$ cat config.mk
export PLATFORM = ihp-sg13g2
export DESIGN_NAME = cc_cond_unit
export DESIGN_NICKNAME = d
export VERILOG_FILES = /design/src/rtl/y86_pkg.sv /design/src/rtl/cond_eval.sv /design/src/rtl/cc_cond_unit.sv
export SDC_FILE = /design/constraint.sdc
export NUM_CORES = 1
export LEC_CHECK = 0
export ABC_AREA = 1
export ABC_CLOCK_PERIOD_IN_PS = 800
export BUFFER_PORTS_ARGS = -buffer_cell sg13g2_buf_2
export CORE_AREA = 18 18 81 84
export CTS_CLUSTER_DIAMETER = 40
export CTS_CLUSTER_SIZE = 6
export DETAILED_ROUTE_END_ITERATION = 7
export DIE_AREA = 0 0 99 102
export GPL_TIMING_DRIVEN = 1
export PLACE_DENSITY = 0.67
export SLEW_MARGIN = 25
export SYNTH_ARGS = -nofsm -noshare
export SYNTH_HDL_FRONTEND = slang
export SYNTH_SLANG_ARGS = --single-unit
export TNS_END_PERCENT = 30
$ cat constraint.sdc
create_clock -name clk -period 0.8 [get_ports clk]
set_input_delay 0.04 -clock clk [delete_from_list [all_inputs] [get_ports clk]]
set_output_delay 0.04 -clock clk [all_outputs]
set_load 0.01 [all_outputs]
$ cat src/rtl/y86_pkg.sv
// y86_pkg: constants shared by the Y86 pipeline blocks.
//   - icode values that the execute stage decodes here
//   - ifun values that select a branch/cmov condition
//   - bit positions of ZF/SF/OF inside the 3-bit condition-code vector
package y86_pkg;

  localparam logic [3:0] I_CMOVXX = 4'h2;
  localparam logic [3:0] I_OPQ    = 4'h6;
  localparam logic [3:0] I_JXX    = 4'h7;

  localparam logic [3:0] C_YES = 4'd0;
  localparam logic [3:0] C_LE  = 4'd1;
  localparam logic [3:0] C_L   = 4'd2;
  localparam logic [3:0] C_E   = 4'd3;
  localparam logic [3:0] C_NE  = 4'd4;
  localparam logic [3:0] C_GE  = 4'd5;
  localparam logic [3:0] C_G   = 4'd6;

  localparam int ZF = 2;
  localparam int SF = 1;
  localparam int OF = 0;

  // True for the instructions whose behaviour depends on a condition.
  function automatic logic is_cond_icode(input logic [3:0] icode);
    return (icode == I_CMOVXX) || (icode == I_JXX);
  endfunction

endpackage

$ cat src/rtl/cond_eval.sv
// cond_eval: purely combinational Y86 condition evaluator.
// Ports:
//   cc   [2:0] in  : condition codes {ZF,SF,OF}
//   ifun [3:0] in  : condition selector
//   cond       out : condition result (0 for undefined selectors)
//   err        out : selector is outside the defined range 0..6
module cond_eval
  import y86_pkg::*;
(
  input  logic [2:0] cc,
  input  logic [3:0] ifun,
  output logic       cond,
  output logic       err
);

  logic zf, sf, of, lt;

  assign zf = cc[ZF];
  assign sf = cc[SF];
  assign of = cc[OF];
  // Signed "less than" after a compare: sign disagrees with overflow.
  assign lt = sf ^ of;

  always_comb begin
    cond = 1'b0;
    err  = 1'b0;
    case (ifun)
      C_YES:   cond = 1'b1;
      C_LE:    cond = lt | zf;
      C_L:     cond = lt;
      C_E:     cond = zf;
      C_NE:    cond = ~zf;
      C_GE:    cond = ~lt;
      C_G:     cond = ~lt & ~zf;
      default: err  = 1'b1;
    endcase
  end

endmodule

$ cat src/rtl/cc_cond_unit.sv
// cc_cond_unit: execute-stage condition-code register and branch/cmov
// condition evaluation for the pipelined Y86 core, with a registered
// result handed to the memory stage.
// Ports:
//   clk, reset            : clock, asynchronous active-high reset
//   e_valid/e_icode/e_ifun: instruction currently in execute
//   set_cc                : instruction updates the condition codes
//   alu_result/alu_overflow: ALU outputs used to form new codes
//   exc_block             : later-stage exception, blocks CC writes
//   stall, bubble         : pipeline control (stall has priority)
//   cc_out                : current {ZF,SF,OF}
//   m_cnd/m_cnd_valid     : M-stage condition result and its qualifier
//   cond_err              : M-stage flag for an undefined condition code
//   taken_cnt/nottaken_cnt: branch statistics (only with CC_COND_STATS_EN)
// Optional feature macro: CC_COND_STATS_EN.
module cc_cond_unit
  import y86_pkg::*;
#(
  parameter int         WIDTH    = 64,
  parameter logic [2:0] CC_RESET = 3'b100
) (
  input  logic             clk,
  input  logic             reset,
  input  logic             e_valid,
  input  logic [3:0]       e_icode,
  input  logic [3:0]       e_ifun,
  input  logic             set_cc,
  input  logic [WIDTH-1:0] alu_result,
  input  logic             alu_overflow,
  input  logic             exc_block,
  input  logic             stall,
  input  logic             bubble,
  output logic [2:0]       cc_out,
  output logic             m_cnd,
  output logic             m_cnd_valid,
  output logic             cond_err
`ifdef CC_COND_STATS_EN
  ,
  output logic [31:0]      taken_cnt,
  output logic [31:0]      nottaken_cnt
`endif
);

  logic [2:0] cc;
  logic [2:0] cc_next;
  logic       accept;
  logic       cc_we;
  logic       m_load;
  logic       cond;
  logic       err;

  assign accept = e_valid & ~stall;
  // A bubble still lets the instruction's CC update through; it only
  // squashes what is handed to the M stage.
  assign cc_we  = accept & set_cc & ~exc_block;
  assign m_load = accept & ~bubble & is_cond_icode(e_icode);

  always_comb begin
    cc_next     = 3'b000;
    cc_next[ZF] = (alu_result == '0);
    cc_next[SF] = alu_result[WIDTH-1];
    cc_next[OF] = alu_overflow;
  end

  // Evaluated on the stored codes, i.e. the values before this edge.
  cond_eval u_cond_eval (
    .cc   (cc),
    .ifun (e_ifun),
    .cond (cond),
    .err  (err)
  );

  always_ff @(posedge clk or posedge reset) begin
    if (reset) begin
      cc          <= CC_RESET;
      m_cnd       <= 1'b0;
      m_cnd_valid <= 1'b0;
      cond_err    <= 1'b0;
    end else begin
      if (cc_we) cc <= cc_next;
      if (!stall) begin
        m_cnd       <= m_load & cond;
        m_cnd_valid <= m_load;
        cond_err    <= m_load & err;
      end
    end
  end

  assign cc_out = cc;

`ifdef CC_COND_STATS_EN
  always_ff @(posedge clk or posedge reset) begin
    if (reset) begin
      taken_cnt    <= 32'd0;
      nottaken_cnt <= 32'd0;
    end else if (m_load) begin
      if (cond) taken_cnt    <= taken_cnt + 32'd1;
      else      nottaken_cnt <= nottaken_cnt + 32'd1;
    end
  end
`endif

endmodule

==> results of run 1 <==
-- through the flow --
step	util [%]	power, W	std cells	hold WS [ns]
CTS	47.9	0.000838	198	0.0842
detailed placement	47.2	0.000704	195	0.235
global placement	47.2	0.000696	195	0.230
floorplan	-	0.000536	110	0.139
finish	47.9	0.000835	198	0.0823
global route	47.9	0.000878	198	0.0831
-- layout make-up --
class,count,area share (%)
flip-flops and latches,6,15.3
multi-input cells,95,40.5
clock buffers,3,1.42
inverters,9,2.65
repair buffers,85,40.2
-- kinds of logic (layout without fill, tap and decap cells) --
family | count (synthesis) | after routing | share of synthesized area (%)
compound gates | 7 | 7 | 6.31
simple gates | 86 | 86 | 60.0
flops | 6 | 6 | 26.2
buf+inv | 9 | 97 | 4.53
mux | 1 | 1 | 1.62
xor+xnor | 1 | 1 | 1.29
-- flip-flops by register name, summed over array words and instances, names as in the netlist --
| signal | flops |
|---|---|
| cc_out | 3 |
| cond_err | 1 |
| m_cnd | 1 |
| m_cnd_valid | 1 |
-- worst register-to-register path: stages (launching register included) --
cell and delay (ns):
dfrbpq_1 0.20, xnor2_1 0.12, nor2_1 0.07, nor2_1 0.05
nor2b_1 0.05, nand2_1 0.05, nand2_1 0.04, nand2_1 0.04
-- final timing paths --
kind                           startpoint        end  cells past startpoint  slack (ns)
setup / recovery                cc_out[0]      m_cnd                      7        0.08
hold / removal             alu_result[63]  cc_out[1]                      3        0.08
setup reg to reg                cc_out[0]      m_cnd                      7        0.08
hold reg to reg                     m_cnd      m_cnd                      2        0.31
max in group asynchronous           reset      m_cnd                      2        0.56
min in group asynchronous           reset  cc_out[1]                      2        0.22
-- layout by cell type, fill, tap and decap left out, types with 2 or more instances in the layout --
master / n
buf_2: 88
nor2b_1: 3
dfrbpq_1: 6
a21o_1: 2
nor2_1: 47
nand3_1: 3
nand2b_1: 2
inv_1: 8
and2_1: 3
a21oi_1: 4
nand2_1: 22
-- report_power, final --
part	switching, W	total [W]	internal [W]
clock	0.0000625	0.000136	0.0000735
combinational	0.0000990	0.000255	0.000156
sequential	0.0000130	0.000443	0.000430
total	0.000175	0.000835	0.000660
-- routing by layer --
| metal | vias to the layer above | track usage, % |
|---|---|---|
| Metal5 | - | 0 |
| Metal4 | 0 | 0 |
| Metal3 | 10 | 10.1 |
| Metal2 | 378 | 13.7 |
| Metal1 | 518 | - |
==> metrics.md, run 1 <==
| Metric | Value |
|---|---|
| Outcome | finished clean |
| Area grow syn2layout | 71.2% |
| Syn Nets | 190 |
| DIE AREA | 10100 um2 |
| Ys Warns | 1 |
| Final Max Tran Viols | 0 |
| Vias in the first global route | 965 |
| # fillers | 271 |
| Via/cell ratio | 4.58 |
| Setup violations, final | 0 |
| Max Clock Freq | 1.39 GHz |
| Total global routing overflow | 0 |
| Number of buffers added on ports | 85 |
| Die X | 99 um |
| Metal4 WL | 48 um |
| Post-Syn Area | 1120 um2 |
| Ratio of cells with drive above 1 in the final layout | 47.0% |
| Post-synth top flop | dfrbpq_1 |
| DR WL Metal3 | 1890 um |
| Crit Path Max Fanout | 3 |
| Metal2 wire length | 2360 um |
| Synth area leaders | nor2_1 30%, dfrbpq_1 26%, nand2_1 14% |
| Remaining routing DRC violations | 0 |
| Req. time, crit path | 0.83 ns |
| Synth top cells by count | 47 x nor2_1, 22 x nand2_1, 8 x inv_1, 6 x dfrbpq_1, 4 x a21oi_1 |
| Initial core utilization | 28.0% |
| ANT nets after route | 0 |
| FF/Latch Area | 294 um2 |
| Crit path largest cell delay | 0.20 ns |
| Pre-CTS setup slack | 0.0833 ns |
| Root Buffer Master | buf_2 |
| Placed wire-length estimate | 3990 um |
| IO Pins | 86 |
| Multi-input logic area | 777 um2 |
| Hold Path Class | input pin to register |
| Clock tree buffer depth | 2 |
| # nets final | 280 |
| Gr usage total | 5.86% |
| H-tree Lvls | 1 |
| Setup ws final | 0.0811 ns |
| Antenna cells | 0 |
| Post-CTS Setup Repair Bufs | 0 |
| Pin count of the biggest net entering global routing | 7 |
| Synth Instances | 110 |
| DRT iter0 DRCs | 26 |
| Wire per inst | 21.7 um |
| Top cell type's share of synthesized area | 30.4% |
| Top Layer Used | Metal4 |
| LEAKAGE | 139 nW |
| Worst path slowest cell | dfrbpq_1 |
| # Taps | 0 |
| Synth Register Bits | 6 |
| Fin. Hold Viols | 0 |
| CP bufs+invs | 0 |
| Hold buffers post-CTS | 0 |
| Row count | 17 |
| Clock transition at the registers of the reported paths | 0.04 ns |
| CP arrival | 0.75 ns |
| Setup crit start kind | register |
| Design Area, Final | 1920 um2 |
| Total number of vias | 906 |
| CTS tree | done |
| Final Cycle Share | 89.9% |
| TritonCTS Buffers | 3 |
| Number of library cell types mapped by synthesis | 20 |
| Post-synth top area cell | nor2_1 |
| Cell Area, Placed | 1890 um2 |
| WL final | 4300 um |
| Syn avg cell area | 10.2 um2 |
| First-pass GRT wire length | 6310 um |
| Period minus WS final | 0.719 ns |
| CTS Sinks | 6 |
| Peak supply drop | 0.00492 V |
| Kind of end point of the critical path | register |
| Global placement routability congestion | 0.618 |
| Worst Skew | 0.00122 ns |
| CP Class | register to register |
| Relative slew slack | 93.8% |
| Most frequent CP cell | nand2_1 |
| Total of max-cap violations | 0 |
| Area of the core | 4010 um2 |
| Die H | 102 um |
| Drt first pass iters | 4 |
| Post-Route Setup TNS | 0 ns |
| Initial antenna violation count | 0 |
| Post-cts resize count | 0 |
| Unrepaired setup endpoints after global routing | no |
| Clock Latency Late Sink | 0.14 ns |
| CP cell instances | xnor2_1, nor2_1, nor2_1, nor2b_1, nand2_1, nand2_1, nand2_1 |
| PwrDens | 435 nW/um2 |
| Max-fanout violation count | 0 |
| Sequential-to-total area share from yosys stat | 26.2% |
| Top-count cell post-synth | nor2_1 |
| CP top delay family | simple AND/OR/NAND/NOR gates |
| Worst Max-Slew Pin Slew | 0.156 ns |
No activity file was read; power rests on OpenSTA's default activity.
==> inputs of run 2 (changes only) <==
Settings changed: PLACE_DENSITY 0.67 to 0.68.
==> run 2 against run 1 <==
Clock power about the same. Power increased by 0.37%. Die area unchanged. Worst hold slack improved by 0.0037 ns. Largest power group unchanged. Sequential power about the same.
==> metrics.md, run 2 (synthesis gave the netlist of run 1 again) <==
| Metric | Value |
|---|---|
| Unrepaired setup endpoints after global routing | no |
| Max Clock Freq | 1.40 GHz |
| CP Class | register to register |
| Drt first pass iters | 4 |
| Via/cell ratio | 4.53 |
| CP bufs+invs | 0 |
| Outcome | finished clean |
| # Taps | 0 |
| Post-CTS Setup Repair Bufs | 0 |
| Total of max-cap violations | 0 |
| Hold Path Class | input pin to register |
| CP arrival | 0.74 ns |
| Hold buffers post-CTS | 0 |
| LEAKAGE | 139 nW |
| Total number of vias | 897 |
| Most common cell after layout, fill and taps aside | buf_2 |
| Period minus WS final | 0.714 ns |
| Total global routing overflow | 0 |
| Peak supply drop | 0.00369 V |
| Worst path slowest cell | dfrbpq_1 |
| Clock tree buffer depth | 2 |
| CP cell instances | xnor2_1, nor2_1, nor2_1, nor2b_1, nand2_1, nand2_1, nand2_1 |
| Pin count of the biggest net entering global routing | 7 |
| Placed wire-length estimate | 3990 um |
| CTS tree | done |
| Setup violations, final | 0 |
| IO Pins | 86 |
| WL final | 4300 um |
| Vias in the first global route | 972 |
| Tot Pwr | 0.000838 W |
| Req. time, crit path | 0.83 ns |
| H-tree Lvls | 1 |
| Cell Area, Placed | 1890 um2 |
| Max-fanout violation count | 0 |
| Number of buffers added on ports | 85 |
| Die X | 99 um |
| # nets final | 280 |
| Row count | 17 |
| DIE AREA | 10100 um2 |
| Global placement routability congestion | 0.600 |
| Wire per inst | 21.7 um |
| Initial core utilization | 28.0% |
| Multi-input logic area | 777 um2 |
| Max reg flops | 3 |
| Most frequent CP cell | nand2_1 |
| Fin. Hold Viols | 0 |
| Clock transition at the registers of the reported paths | 0.04 ns |
| Final Max Tran Viols | 0 |
| Clock Latency Late Sink | 0.14 ns |
| Worst Max-Slew Pin Slew | 0.157 ns |
| Final Cycle Share | 89.3% |
| FF/Latch Area | 294 um2 |
| Relative slew slack | 93.7% |
| Area grow syn2layout | 71.4% |
| Die H | 102 um |
| Post-Route Setup TNS | 0 ns |
| Hold_ws | 0.0860 ns |
| CP top delay family | simple AND/OR/NAND/NOR gates |
| Crit path largest cell delay | 0.20 ns |
| TritonCTS Buffers | 3 |
| PwrDens | 436 nW/um2 |
| # fillers | 264 |
| First-pass GRT wire length | 6530 um |
| Remaining routing DRC violations | 0 |
| CTS Sinks | 6 |
| Design Area, Final | 1920 um2 |
| Worst Skew | 0.00174 ns |
| Initial antenna violation count | 0 |
| ANT nets after route | 0 |
| Ratio of cells with drive above 1 in the final layout | 47.5% |
| Antenna cells | 0 |
| Gr usage total | 6.02% |
| Setup crit start kind | register |
| Crit Path Max Fanout | 3 |
| DRT iter0 DRCs | 35 |
| Most frequent cells in the layout | 88 x buf_2, 47 x nor2_1, 22 x nand2_1 |
| Area of the core | 4010 um2 |
| Root Buffer Master | buf_2 |
| Kind of end point of the critical path | register |
run 2: power by group:
group	total (W)	switching (W)	internal [W]
registers	0.000443	0.0000132	0.000430
logic	0.000259	0.000102	0.000157
clock network	0.000135	0.0000618	0.0000735
run 2: per-layer routing:
metal | GRT usage (%) | wire [um] | vias to the layer above
Metal5 | 0 | 0 | -
Metal1 | - | - | 518
Metal4 | 0 | 18 | 0
Metal2 | 15.0 | 2450 | 373
Metal3 | 9.59 | 1840 | 6
run 2: area by class of cell:
class	instances	share of cell area, %
multi-input combinational	95	40.4
sequential	6	15.3
timing repair buffer	85	40.1
inverter	9	2.74
clock buffer	3	1.42
run 2: worst reg2reg max path, delay by kind of cell, from the launching register on:
| kind | cells | stage delay, ns |
|---|---|---|
| XOR/XNOR | 1 | 0.12 |
| flip-flops | 1 | 0.20 |
| AND/OR/NAND/NOR | 6 | 0.29 |
run 2: what timing repair did:
action | CTS | global route
setup endpoints to repair | 0 | 1
hold endpoints to repair | 0 | 0
gates resized for setup | 0 | 1
run 2: path summary, 6_finish.rpt:
kind	from	end	slack [ns]	depth (start not counted)
min reg2reg	m_cnd	m_cnd	0.30	2
min	alu_result[63]	cc_out[1]	0.09	3
max reg2reg	cc_out[0]	m_cnd	0.09	7
max in group asynchronous	reset	cc_out[0]	0.56	2
max	cc_out[0]	m_cnd	0.09	7
min in group asynchronous	reset	m_cnd_valid	0.22	2
run 2: per-stage QoR:
stage               setup WS, ns  util (%)  std cells
finish                    0.0859      47.9        198
global route             0.00558      47.9        198
CTS                       0.0806      47.9        198
detailed placement        0.0762      47.2        195
global placement           0.103      47.2        195
floorplan                  0.115         -        110
